`src/rtl/multicycle_ctrl_pkg.sv`:
```
// Shared types and constants for the RV32I multi-cycle control sequencer.
// The opcode constants are also used by the instruction decoder.
package rv_ctrl_pkg;

  typedef enum logic [2:0] {
    S_FETCH,
    S_DECODE,
    S_EXEC,
    S_MEM,
    S_WB,
    S_TRAP
  } state_e;

  localparam logic [6:0] OPC_R      = 7'b0110011;
  localparam logic [6:0] OPC_I      = 7'b0010011;
  localparam logic [6:0] OPC_LOAD   = 7'b0000011;
  localparam logic [6:0] OPC_STORE  = 7'b0100011;
  localparam logic [6:0] OPC_BRANCH = 7'b1100011;
  localparam logic [6:0] OPC_JAL    = 7'b1101111;
  localparam logic [6:0] OPC_LUI    = 7'b0110111;

  typedef enum logic [1:0] {
    WB_ALU = 2'd0,
    WB_MEM = 2'd1,
    WB_PC4 = 2'd2,
    WB_IMM = 2'd3
  } wb_sel_e;

  typedef enum logic [1:0] {
    PC_PLUS4  = 2'd0,
    PC_BRANCH = 2'd1,
    PC_JUMP   = 2'd2
  } pc_sel_e;

  typedef enum logic [1:0] {
    CAUSE_NONE    = 2'd0,
    CAUSE_ILLEGAL = 2'd1,
    CAUSE_IMEM_TO = 2'd2,
    CAUSE_DMEM_TO = 2'd3
  } trap_cause_e;

  // Opcode class latched in DECODE; drives all later per-state decisions.
  typedef enum logic [2:0] {
    CLS_R,
    CLS_I,
    CLS_LOAD,
    CLS_STORE,
    CLS_BRANCH,
    CLS_JAL,
    CLS_LUI,
    CLS_ILLEGAL
  } op_class_e;

  function automatic op_class_e classify(input logic [6:0] opcode);
    case (opcode)
      OPC_R:      return CLS_R;
      OPC_I:      return CLS_I;
      OPC_LOAD:   return CLS_LOAD;
      OPC_STORE:  return CLS_STORE;
      OPC_BRANCH: return CLS_BRANCH;
      OPC_JAL:    return CLS_JAL;
      OPC_LUI:    return CLS_LUI;
      default:    return CLS_ILLEGAL;
    endcase
  endfunction

endpackage

```
`src/rtl/multicycle_ctrl_if.sv`:
```
// Control bundle between the sequencer (master) and the datapath/memories (slave).
interface multicycle_ctrl_if #(
  parameter int unsigned N = 32
);
  logic [6:0]   opcode;
  logic         branch_taken;
  logic         imem_ready;
  logic         dmem_ready;
  logic         imem_req;
  logic         ir_we;
  logic         dmem_req;
  logic         dmem_we;
  logic         rf_we;
  logic [1:0]   wb_sel;
  logic         pc_we;
  logic [1:0]   pc_sel;
  logic         trap;
  logic [1:0]   trap_cause;
  logic [N-1:0] instret;

  modport master (
    input  opcode, branch_taken, imem_ready, dmem_ready,
    output imem_req, ir_we, dmem_req, dmem_we, rf_we, wb_sel,
           pc_we, pc_sel, trap, trap_cause, instret
  );

  modport slave (
    output opcode, branch_taken, imem_ready, dmem_ready,
    input  imem_req, ir_we, dmem_req, dmem_we, rf_we, wb_sel,
           pc_we, pc_sel, trap, trap_cause, instret
  );
endinterface

```
`src/rtl/multicycle_ctrl_wait_timer.sv`:
```
// Memory wait timer shared by FETCH and MEM. Counts ready-low cycles and
// flags the last permitted cycle; TIMEOUT = 0 never expires.
module ctrl_wait_timer #(
  parameter int unsigned TIMEOUT = 16
) (
  input  logic clk,
  input  logic reset,
  input  logic clear_i,
  input  logic count_en_i,
  output logic expired_o
);
  localparam int unsigned CW = (TIMEOUT > 1) ? $clog2(TIMEOUT) : 1;
  localparam logic [CW-1:0] LAST = (TIMEOUT == 0) ? '0 : CW'(TIMEOUT - 1);

  logic [CW-1:0] count_q, count_d;

  // Next count: clear wins, otherwise advance and saturate at the last cycle.
  always_comb begin
    count_d = count_q;
    if (clear_i) begin
      count_d = '0;
    end else if (count_en_i && (count_q != LAST)) begin
      count_d = count_q + CW'(1);
    end
  end

  // Count register.
  always_ff @(posedge clk) begin
    if (reset) count_q <= '0;
    else       count_q <= count_d;
  end

  // Count holds the number of low cycles already seen, so LAST marks the
  // TIMEOUT-th cycle of the waiting state.
  assign expired_o = (TIMEOUT != 0) && (count_q == LAST);

endmodule

```
`src/rtl/multicycle_ctrl.sv`:
```
// RV32I multi-cycle sequencer: FETCH/DECODE/EXEC/MEM/WB with a sticky TRAP,
// memory-ready timeouts and a retired-instruction counter.
module multicycle_ctrl
  import rv_ctrl_pkg::*;
#(
  parameter int unsigned N       = 32,
  parameter int unsigned TIMEOUT = 16
) (
  input logic               clk,
  input logic               reset,
  multicycle_ctrl_if.master bus
);

  state_e      state_q, state_d;
  op_class_e   cls_q, cls_d;
  trap_cause_e cause_q, cause_d;
  logic [N-1:0] instret_q;

  logic    retire;
  logic    imem_req, ir_we, dmem_req, dmem_we, rf_we, pc_we, trap;
  wb_sel_e wb_sel;
  pc_sel_e pc_sel;

  logic wait_active, wait_ready, wait_expired;

  assign wait_active = (state_q == S_FETCH) || (state_q == S_MEM);
  assign wait_ready  = (state_q == S_FETCH) ? bus.imem_ready : bus.dmem_ready;

  // Held at zero outside FETCH/MEM and on the completing cycle, so every
  // entry into a waiting state starts from zero.
  ctrl_wait_timer #(.TIMEOUT(TIMEOUT)) u_wait_timer (
    .clk        (clk),
    .reset      (reset),
    .clear_i    (!wait_active || wait_ready),
    .count_en_i (wait_active && !wait_ready),
    .expired_o  (wait_expired)
  );

  // Next state and per-state control outputs.
  always_comb begin
    // NOTE: every signal driven here gets a default first, so no path can infer a latch.
    state_d  = state_q;
    cls_d    = cls_q;
    cause_d  = cause_q;
    retire   = 1'b0;
    imem_req = 1'b0;
    ir_we    = 1'b0;
    dmem_req = 1'b0;
    dmem_we  = 1'b0;
    rf_we    = 1'b0;
    pc_we    = 1'b0;
    trap     = 1'b0;
    wb_sel   = WB_ALU;
    pc_sel   = PC_PLUS4;

    case (state_q)
      S_FETCH: begin
        imem_req = 1'b1;
        if (bus.imem_ready) begin
          ir_we   = 1'b1;
          state_d = S_DECODE;
        end else if (wait_expired) begin
          state_d = S_TRAP;
          cause_d = CAUSE_IMEM_TO;
        end
      end

      S_DECODE: begin
        cls_d = classify(bus.opcode);
        if (cls_d == CLS_ILLEGAL) begin
          state_d = S_TRAP;
          cause_d = CAUSE_ILLEGAL;
        end else begin
          state_d = S_EXEC;
        end
      end

      S_EXEC: begin
        case (cls_q)
          CLS_BRANCH: begin
            pc_we   = 1'b1;
            pc_sel  = bus.branch_taken ? PC_BRANCH : PC_PLUS4;
            retire  = 1'b1;
            state_d = S_FETCH;
          end
          CLS_LOAD, CLS_STORE: state_d = S_MEM;
          default:             state_d = S_WB;
        endcase
      end

      S_MEM: begin
        dmem_req = 1'b1;
        dmem_we  = (cls_q == CLS_STORE);
        if (bus.dmem_ready) begin
          if (cls_q == CLS_STORE) begin
            pc_we   = 1'b1;
            retire  = 1'b1;
            state_d = S_FETCH;
          end else begin
            state_d = S_WB;
          end
        end else if (wait_expired) begin
          state_d = S_TRAP;
          cause_d = CAUSE_DMEM_TO;
        end
      end

      S_WB: begin
        rf_we  = 1'b1;
        pc_we  = 1'b1;
        case (cls_q)
          CLS_LOAD: wb_sel = WB_MEM;
          CLS_JAL:  wb_sel = WB_PC4;
          CLS_LUI:  wb_sel = WB_IMM;
          default:  wb_sel = WB_ALU;
        endcase
        pc_sel  = (cls_q == CLS_JAL) ? PC_JUMP : PC_PLUS4;
        retire  = 1'b1;
        state_d = S_FETCH;
      end

      S_TRAP: trap = 1'b1;

      default: state_d = S_FETCH;
    endcase
  end

  // State, latched class, trap cause and retire counter.
  always_ff @(posedge clk) begin
    // NOTE: sequential state uses non-blocking assignments so all registers update from pre-edge values.
    if (reset) begin
      state_q   <= S_FETCH;
      cls_q     <= CLS_ILLEGAL;
      cause_q   <= CAUSE_NONE;
      instret_q <= '0;
    end else begin
      state_q <= state_d;
      cls_q   <= cls_d;
      cause_q <= cause_d;
      if (retire) instret_q <= instret_q + N'(1);
    end
  end

  // Everything reads zero while reset is held, even before the first reset edge.
  assign bus.imem_req   = imem_req & ~reset;
  assign bus.ir_we      = ir_we    & ~reset;
  assign bus.dmem_req   = dmem_req & ~reset;
  assign bus.dmem_we    = dmem_we  & ~reset;
  assign bus.rf_we      = rf_we    & ~reset;
  assign bus.pc_we      = pc_we    & ~reset;
  assign bus.trap       = trap     & ~reset;
  assign bus.wb_sel     = reset ? 2'd0 : wb_sel;
  assign bus.pc_sel     = reset ? 2'd0 : pc_sel;
  assign bus.trap_cause = reset ? 2'd0 : cause_q;
  assign bus.instret    = reset ? '0   : instret_q;

endmodule

```
`src/flat_wrapper.sv`:
```
// flat-port wrapper written by rule: the top's interface ports become plain ports
module multicycle_ctrl_flat import rv_ctrl_pkg::*;
#(
  parameter int unsigned N       = 32,
  parameter int unsigned TIMEOUT = 16
)
  (clk, reset, bus_opcode, bus_branch_taken, bus_imem_ready, bus_dmem_ready, bus_imem_req, bus_ir_we, bus_dmem_req, bus_dmem_we, bus_rf_we, bus_wb_sel, bus_pc_we, bus_pc_sel, bus_trap, bus_trap_cause, bus_instret);
  multicycle_ctrl_if #(.N(N)) bus_i ();
  input logic clk;
  input logic reset;
  input wire logic [$bits(bus_i.opcode)-1:0] bus_opcode;
  input wire logic [$bits(bus_i.branch_taken)-1:0] bus_branch_taken;
  input wire logic [$bits(bus_i.imem_ready)-1:0] bus_imem_ready;
  input wire logic [$bits(bus_i.dmem_ready)-1:0] bus_dmem_ready;
  output wire logic [$bits(bus_i.imem_req)-1:0] bus_imem_req;
  output wire logic [$bits(bus_i.ir_we)-1:0] bus_ir_we;
  output wire logic [$bits(bus_i.dmem_req)-1:0] bus_dmem_req;
  output wire logic [$bits(bus_i.dmem_we)-1:0] bus_dmem_we;
  output wire logic [$bits(bus_i.rf_we)-1:0] bus_rf_we;
  output wire logic [$bits(bus_i.wb_sel)-1:0] bus_wb_sel;
  output wire logic [$bits(bus_i.pc_we)-1:0] bus_pc_we;
  output wire logic [$bits(bus_i.pc_sel)-1:0] bus_pc_sel;
  output wire logic [$bits(bus_i.trap)-1:0] bus_trap;
  output wire logic [$bits(bus_i.trap_cause)-1:0] bus_trap_cause;
  output wire logic [$bits(bus_i.instret)-1:0] bus_instret;
  assign bus_i.opcode = bus_opcode;
  assign bus_i.branch_taken = bus_branch_taken;
  assign bus_i.imem_ready = bus_imem_ready;
  assign bus_i.dmem_ready = bus_dmem_ready;
  assign bus_imem_req = bus_i.imem_req;
  assign bus_ir_we = bus_i.ir_we;
  assign bus_dmem_req = bus_i.dmem_req;
  assign bus_dmem_we = bus_i.dmem_we;
  assign bus_rf_we = bus_i.rf_we;
  assign bus_wb_sel = bus_i.wb_sel;
  assign bus_pc_we = bus_i.pc_we;
  assign bus_pc_sel = bus_i.pc_sel;
  assign bus_trap = bus_i.trap;
  assign bus_trap_cause = bus_i.trap_cause;
  assign bus_instret = bus_i.instret;
  multicycle_ctrl #(.N(N), .TIMEOUT(TIMEOUT)) u_core (.clk(clk), .reset(reset), .bus(bus_i));
endmodule
```
`config.mk`:
```
export PLATFORM = ihp-sg13g2
export DESIGN_NAME = multicycle_ctrl_flat
export DESIGN_NICKNAME = d
export VERILOG_FILES = /design/src/rtl/multicycle_ctrl_pkg.sv /design/src/rtl/multicycle_ctrl_if.sv /design/src/rtl/multicycle_ctrl_wait_timer.sv /design/src/rtl/multicycle_ctrl.sv /design/src/flat_wrapper.sv
export SDC_FILE = /design/constraint.sdc
export NUM_CORES = 1
export LEC_CHECK = 0
export BUFFER_PORTS_ARGS = -buffer_cell sg13g2_buf_2
export CAP_MARGIN = 20
export CORE_UTILIZATION = 47
export CTS_BUF_LIST = sg13g2_buf_8
export DETAILED_ROUTE_END_ITERATION = 8
export PLACE_DENSITY = 0.77
export SYNTH_ARGS = -nofsm -noshare
export SYNTH_HDL_FRONTEND = slang
export SYNTH_SLANG_ARGS = --single-unit
```
`constraint.sdc`:
```
create_clock -name clk -period 1.4 [get_ports clk]
set_input_delay 0.28 -clock clk [delete_from_list [all_inputs] [get_ports clk]]
set_output_delay 0.28 -clock clk [all_outputs]
set_load 0.01 [all_outputs]
```
==> metrics, run 1 <==
Final period util 0.942; Power Dens Cells 454 nW/µm²; Setup crit end kind output port; grt total ovfl 0; number of cells in the finished layout apart from fillers around 460; IO Pins 57; DR vias between 2000 and 3000; Critical Path Source Type register; count of state elements after synthesis 44; drt pass-1 iters 4; syn_area_per_cell about 15 µm²; synth top area cells dfrbpq_1, mux2_1, nor2_1; vias per cell about 5.5; Antenna diodes 0; Worst Tran Pin Value about 0.18 ns; most frequent cells in the layout buf_2, nor2_1, tiehi; outcome complete, no violations; pin count of the biggest net entering global routing 9; RR Endpoint u_core.instret_q[18]$_SDFFE_PP0P_; total power roughly 2800 µW; Seq/Total Area, Yosys 0.432; VDD IR max slightly below 5 mV; CP Class reg2out; Pleak about 0.27 µW; ratio of cells with drive above 1 in the final layout 0.191; Synth top area share 0.432; Initial DRC Count roughly 110; Tightest Hold Check Type reg2reg; antenna violations before repair 0; Syn-to-layout area delta 24.7%; die area around 19000 µm²; Die W 138 µm; drt wl/cell between 20 and 25 µm; fin util 0.616; remaining antenna violation count after routing 0; critical path required time 1.12 ns; Cell Area, Synth roughly 5000 µm²; CTS Buf Count 9; clk sinks 44; number of cells on the worst reg-to-reg path 8; multi-input logic area roughly 2600 µm²; Root Driver buf_8; reg-to-reg slack, setup approximately 0.12 ns; Synth Warn # 1; crit-path max FO 5; final-report hold violation count 0; Initial Util 0.494; GPL Wtd Cong 0.557; Placed Area about 6000 µm²; clk_skew 0.00193 ns; Hold Buf Count CTS 0; clock latency on the worst-skew pair 0.17 ns; PortBufs 56; Slew headroom 0.928; placed insts 440; post-route setup slack roughly 0.081 ns; post-route cell area 6220 µm²; # fillers ~550; CTS tree done; GR Util All Layers 0.0666; Max Root-Sink Buffers 2; worst r2r src u_core.state_q[0]$_SDFFE_PP0N_; depth of the worst hold-timing path 2; DRC 0; commonest non-fill, non-tap cell in the layout buf_2; post-placement worst setup slack -0.0238 ns; max-fanout violation count 0; Layout Nets 466; vias in the first global route 2546; hold endpoint u_core.u_wait_timer.count_q[2]$_SDFFE_PP0P_; CTS H-Tree Depth 3; DPL Wire Length ~7400 µm; hold path startpoint u_core.u_wait_timer.count_q[2]$_SDFFE_PP0P_; die height 138 µm; Routed Wire Length 9130 µm; Clk pin slew, worst setup/hold paths around 0.030 ns; min Tclk post-route 1.32 ns; core box area just over 10000 µm²; biggest area consumer among synthesized cells dfrbpq_1; Tap Count 0; Mapped Cells 325; final count of negative-setup-slack endpoints 0; first-pass GRT wire length 14800 µm; fin. max-slew vios 0; row cnt 26; Fmax 758 MHz; Synth cell types 32; critical path arrival 1.04 ns; Register Area 2160 µm²; max cap viols 0
## area by class of cell
cell class                 count  area share
clock buffer                   9      0.0341
inverter                      12      0.0105
timing repair buffer          94       0.139
clock inverter                 4     0.00350
sequential                    44       0.348
multi-input combinational    249       0.414
tie                           44      0.0513
## power breakdown
part | internal, µW | switching [µW] | total, µW
logic | 102 | 162 | 264
registers | 1740 | 20.2 | 1760
clock network | 481 | 319 | 800
## cells in the mapped netlist (all sizes together)
master and n:
nor3 9, and4 10, nand4 10, a21oi 16
o21ai 14, nor4 2, and3 5, nand2b 8
mux2 26, tiehi 1, xnor2 1, inv 12
nor2b 33, nor2 47, buf 19, or2 2
nand3 24, nand2 10, nand3b 1, a221oi 2
or3 1, dfrbpq 44, a22oi 3, xor2 1
a21o 8, and2 16
## state kept, by name, indices dropped and copies added (netlist names)
name                         flops
u_core.cls_q                     3
u_core.instret_q                32
u_core.u_wait_timer.count_q      4
u_core.state_q                   3
u_core.cause_q                   2
## kinds of logic after synthesis
group,Yosys count,share of synthesized area
buffers and inverters,31,0.0535
other,1,0.00145
AND/OR/NAND/NOR,178,0.325
multiplexers,26,0.0945
XOR/XNOR,2,0.00582
AO/OA/AOI/OAI,43,0.0873
flip-flops,44,0.432
## how the worst max path moves through the flow
stage / end / slack (ns) / cells past startpoint / start
finish: bus_pc_we / 0.08 / 7 / u_core.cls_q[2]$_SDFFE_PP1P_
global route: u_core.instret_q[19]$_SDFFE_PP0P_ / -0.005 / 9 / u_core.cls_q[2]$_SDFFE_PP1P_
CTS: u_core.instret_q[23]$_SDFFE_PP0P_ / 0.004 / 7 / u_core.state_q[1]$_SDFFE_PP0N_
detailed placement: u_core.instret_q[23]$_SDFFE_PP0P_ / -0.02 / 8 / bus_dmem_ready
global placement: u_core.instret_q[5]$_SDFFE_PP0P_ / 0.02 / 8 / bus_dmem_ready
floorplan: bus_instret[0] / 0.19 / 5 / reset
## through the flow
| stage | setup TNS, ns | hold WS (ns) |
|---|---|---|
| after floorplan | 0 | 0.273 |
| after global placement | 0 | 0.289 |
| after detailed placement | -0.0277 | 0.299 |
| after CTS | 0 | 0.307 |
| after global routing | -0.00883 | 0.334 |
| final | 0 | 0.305 |
## routing by layer
| metal | wire, µm | up-vias | GRT usage |
|---|---|---|---|
| Metal1 | - | 1371 | - |
| Metal2 | 5060 | 1094 | 0.176 |
| Metal3 | 3860 | 45 | 0.0996 |
| Metal4 | 204 | 0 | 0.000487 |
| Metal5 | 0 | - | 0 |
## what timing repair did
action,in CTS,in global routing
gates resized for setup,0,10
setup buffers,0,3
endpoints found under the setup margin,0,26
## worst max-delay path: stages, from the launching register on
cell      delay [ns]
dfrbpq_1        0.17
buf_1           0.10
nor2b_2         0.07
buf_2           0.11
a22oi_1         0.07
o21ai_1         0.15
and2_1          0.12
buf_2           0.08
Note: power is estimated with default switching activity, not from simulation.
==> inputs of run 2 (changes only) <==
--- a/config.mk
+++ b/config.mk
@@ -10,7 +10,7 @@
 export CORE_UTILIZATION = 47
 export CTS_BUF_LIST = sg13g2_buf_8
 export DETAILED_ROUTE_END_ITERATION = 8
-export PLACE_DENSITY = 0.77
+export PLACE_DENSITY_LB_ADDON = 0.3
 export SYNTH_ARGS = -nofsm -noshare
 export SYNTH_HDL_FRONTEND = slang
 export SYNTH_SLANG_ARGS = --single-unit
==> constraint.sdc (replaced) <==
create_clock -name clk -period 1.4 [get_ports clk]
set_input_delay 0.07 -clock clk [delete_from_list [all_inputs] [get_ports clk]]
set_output_delay 0.07 -clock clk [all_outputs]
set_load 0.01 [all_outputs]
==> metrics, run 2 (synthesis results as in run 1) <==
outcome complete, no violations; Fmax just under 800 MHz; Layout Nets 462; DR vias around 2500; crit-path max FO 6; max cap viols 0; Power Dens Cells 463 nW/µm²; Initial DRC Count between 150 and 200; GR Util All Layers 0.0690; Max Root-Sink Buffers 2; drt pass-1 iters 4; fin. max-slew vios 0; postcts setup bufs 0; final-report hold violation count 0; clk_skew roughly 0.0034 ns; Die W 138 µm; Tightest Hold Check Type in2reg; Internal Pwr Total around 2300 µW; CTS tree done; antenna violations before repair 0; remaining antenna violation count after routing 0; vias per cell 5.63; GR Util Metal4 0.00146; ratio of cells with drive above 1 in the final layout 0.164; GPL Wtd Cong between 0.4 and 0.5; clk sinks between 40 and 50; max-fanout violation count 0; most frequent cells in the layout buf_2, nor2_1, dfrbpq_1, tiehi, nor2b_1; RSZ-0062 raised after global routing false; DPL Wire Length between 7000 and 8000 µm; CP Class reg2reg; Worst Tran Pin Value between 0.15 and 0.2 ns; Sw Share 0.182; PortBufs 56; clock latency on the worst-skew pair approximately 0.17 ns; commonest non-fill, non-tap cell in the layout buf_2; Setup crit end kind register; Antenna diodes 0; CTS Buf Count 9; routing usage on Metal3 0.100; DRC 0; clock network power share 0.288; critical path arrival ~1.3 ns; drt wl/cell between 20 and 25 µm; # fillers roughly 550; Hold Buf Count CTS 0; Routed Wire Length approximately 9400 µm; die area 19100 µm²; Metal2 usage 0.186; Pleak roughly 0.28 µW; CTS H-Tree Depth 3; final count of negative-setup-slack endpoints 0; first-pass GRT wire length about 15000 µm; Gate power share 0.091; min Tclk post-route around 1.3 ns; die height approximately 140 µm; Initial Util 0.494; post-placement worst setup slack between 0.06 and 0.07 ns; vias in the first global route between 2000 and 3000; Biggest register u_core.instret_q; VDD IR max around 4.7 mV; critical path required time about 1.5 ns; max FFs per register 32; pin count of the biggest net entering global routing 9; post-cts sizing count 0; core box area 10100 µm²; Syn-to-layout area delta 22.3%; Seq pwr share 0.621; setup TNS 0 ns; post-route setup slack between 0.1 and 0.15 ns; Clk pin slew, worst setup/hold paths around 0.030 ns; Root Driver buf_8; row cnt 26; grt total ovfl 0; biggest regs u_core.instret_q x32, u_core.u_wait_timer.count_q x4; switching pwr 513 µW; Slew headroom 0.926; GR peak layer Metal2; Tap Count 0; Final period util 0.908; Critical Path Source Type register; IO Pins 57
==> run 2: cell count changes in the layout (fill, tap and decap cells not counted), sizes merged <==
cell and delta:
buf -4
==> run 2: final cells by class <==
cell class	count	area [µm²]	area share
clock buffer	9	212	0.0348
inverter	12	65.3	0.0107
multi-input combinational	249	2570	0.421
sequential	44	2160	0.353
clock inverter	4	21.8	0.00357
timing repair buffer	90	762	0.125
tie	44	319	0.0523
==> run 2: per-stage QoR <==
| stage | hold WS (ns) | cell area (µm²) | std cells | utilization | total power [µW] |
|---|---|---|---|---|---|
| floorplan | 0.211 | 5300 | 368 | - | 1950 |
| global placement | 0.253 | 5860 | 439 | 0.580 | 2010 |
| detailed placement | 0.254 | 5860 | 439 | 0.580 | 2020 |
| CTS | 0.0693 | 6090 | 452 | 0.603 | 2840 |
| global route | 0.0747 | 6100 | 452 | 0.605 | 2940 |
| finish | 0.0847 | 6100 | 452 | 0.605 | 2830 |
==> run 2: path summary, 6_finish.rpt <==
check	startpoint	depth (start not counted)	slack [ns]	endpoint
worst max-delay path	u_core.state_q[0]$_SDFFE_PP0N_	7	0.13	u_core.instret_q[18]$_SDFFE_PP0P_
worst min-delay path	reset	2	0.08	u_core.state_q[2]$_SDFFE_PP0N_
worst max register to register	u_core.state_q[0]$_SDFFE_PP0N_	7	0.13	u_core.instret_q[18]$_SDFFE_PP0P_
worst min register to register	u_core.u_wait_timer.count_q[2]$_SDFFE_PP0P_	2	0.31	u_core.u_wait_timer.count_q[2]$_SDFFE_PP0P_
==> run 2: metal layers <==
layer / wire, µm / share of wire
Metal2: 5240 / 0.56
Metal3: 3900 / 0.42
Metal4: 230 / 0.025
Metal5: 0 / 0
==> run 2: critical path, stage by stage, from the launching register on <==
cell,delay (ns)
dfrbpq_1,0.22
and3_1,0.16
nand2_1,0.06
a221oi_1,0.12
buf_2,0.14
buf_1,0.14
nand4_1,0.14
mux2_1,0.16
==> run 2: power by group through the flow <==
stage	Combinational [µW]	Sequential, µW	Clock [µW]
floorplan	181	1760	0
global placement	247	1770	0
detailed placement	251	1770	0
CTS	253	1750	834
global route	291	1760	890
finish	258	1750	814
==> inputs of run 3 (changes only) <==
--- a/config.mk
+++ b/config.mk
@@ -7,7 +7,9 @@
 export LEC_CHECK = 0
 export BUFFER_PORTS_ARGS = -buffer_cell sg13g2_buf_2
 export CAP_MARGIN = 20
-export CORE_UTILIZATION = 47
+export CELL_PAD_IN_SITES_DETAIL_PLACEMENT = 1
+export CELL_PAD_IN_SITES_GLOBAL_PLACEMENT = 1
+export CORE_UTILIZATION = 45
 export CTS_BUF_LIST = sg13g2_buf_8
 export DETAILED_ROUTE_END_ITERATION = 8
 export PLACE_DENSITY_LB_ADDON = 0.3
==> metrics, run 3 (synthesis results as in run 1) <==
Initial DRC Count between 100 and 150; remaining antenna violation count after routing 0; Slew headroom 0.919; max-fanout violation count 0; Fmax 768 MHz; setup TNS 0 ns; final-report hold violation count 0; pin count of the biggest net entering global routing 9; Placed Area ~6000 µm²; die height approximately 140 µm; post-placement worst setup slack -0.00558 ns; Die W between 100 and 150 µm; Root Driver buf_8; Tightest Hold Check Type in2reg; CP Class reg2reg; post-route cell area 6120 µm²; Antenna diodes 0; Metal4 WL ~140 µm; clk_skew ~0.0032 ns; Worst Tran Pin Value roughly 0.20 ns; final count of negative-setup-slack endpoints 0; post-route setup slack between 0.09 and 0.1 ns; antenna violations before repair 0; ratio of cells with drive above 1 in the final layout 0.175; critical path required time around 1.5 ns; Layout Nets 462; Routed Metal2 length a little under 6000 µm; GR Util All Layers 0.0737; first-pass GRT wire length 16500 µm; CTS Buf Count 9; Critical Path Source Type register; critical path arrival around 1.4 ns; Clk pin slew, worst setup/hold paths approximately 0.030 ns; Initial Util 0.467; outcome complete, no violations; biggest regs u_core.instret_q x32, u_core.u_wait_timer.count_q x4; routed wl Metal3 about 4300 µm; Biggest register u_core.instret_q; Hold Buf Count CTS 0; VDD IR max ~4 mV; grt total ovfl 0; clock latency on the worst-skew pair approximately 0.17 ns; fin. max-slew vios 0; drt pass-1 iters 4; row cnt 27; die area between 15000 and 20000 µm²; crit-path max FO 8; most frequent cells in the layout buf_2, nor2_1, tiehi; max cap viols 0; Power Dens Cells 462 nW/µm²; DR vias 2534; max FFs per register 32; CTS H-Tree Depth 3; Final period util 0.930; Pleak roughly 0.27 µW; Routed Wire Length 10300 µm; CTS tree done; core box area ~11000 µm²; Max Root-Sink Buffers 2; Tap Count 0; commonest non-fill, non-tap cell in the layout buf_2; vias per cell 5.61; Setup crit end kind register; PortBufs 56; total power 2830 µW; # fillers 763; DPL Wire Length about 8100 µm; IO Pins 57; vias in the first global route approximately 2700; clk sinks 44; GPL Wtd Cong 0.523; Top Metal Used Metal4; number of cells in the finished layout apart from fillers approximately 450; DRC 0; Syn-to-layout area delta 22.7%; placed insts 437; min Tclk post-route roughly 1.3 ns; drt wl/cell 22.8 µm
## run 3: cell count changes in the layout (fill, tap and decap cells not counted)
cell	before	now
buf_2	60	61
dfrbpq_1	44	43
buf_4	0	2
dfrbpq_2	0	1
inv_1	16	15
inv_2	0	1
buf_1	30	27
## run 3: timing repair
| action | 4_1_cts | 5_1_grt |
|---|---|---|
| endpoints found under the setup margin | 3 | 28 |
| hold endpoints to repair | 0 | 0 |
| pin swaps | 0 | 1 |
| gates resized for setup | 2 | 8 |
| setup buffers | 0 | 2 |
## run 3: worst paths after layout
path         slack (ns)                                 to                         startpoint  depth (start not counted)
max                 0.1  u_core.instret_q[26]$_SDFFE_PP0P_  u_core.instret_q[11]$_SDFFE_PP0P_                          5
min                0.08     u_core.cause_q[1]$_SDFFE_PP0P_                              reset                          2
max reg2reg         0.1  u_core.instret_q[26]$_SDFFE_PP0P_  u_core.instret_q[11]$_SDFFE_PP0P_                          5
min reg2reg        0.31     u_core.cause_q[0]$_SDFFE_PP0P_     u_core.cause_q[0]$_SDFFE_PP0P_                          2
## run 3: stage by stage
stage / hold slack, ns / util
after global routing: 0.0851 / 0.573
after global placement: 0.261 / 0.547
after floorplan: 0.211 / -
after detailed placement: 0.268 / 0.547
after CTS: 0.0793 / 0.570
final: 0.0823 / 0.573
## run 3: critical path, stage by stage, from the launching register on
cell and delay, ns:
dfrbpq_1 0.21, and4_1 0.20, and2_1 0.17, and3_1 0.25, nand4_1 0.18, mux2_1 0.17
## run 3: layout make-up
cell class                 instances  area, µm²  area share
clock inverter                     4       21.8     0.00356
tie                               44        319      0.0521
multi-input combinational        249       2570       0.419
clock buffer                       9        212      0.0347
sequential                        44       2160       0.352
timing repair buffer              90        778       0.127
inverter                          12       67.1      0.0110
## run 3: report_power, final
| part | total, µW | internal, µW | switching, µW |
|---|---|---|---|
| clock network | 815 | 481 | 334 |
| registers | 1760 | 1740 | 20.6 |
| logic | 256 | 92.0 | 164 |
| total | 2830 | 2310 | 519 |
## run 3: metal layers
layer   track usage  vias to the layer above
Metal1            -                     1366
Metal3        0.114                       34
Metal4            0                        0
Metal5            0                        -
Metal2        0.189                     1134
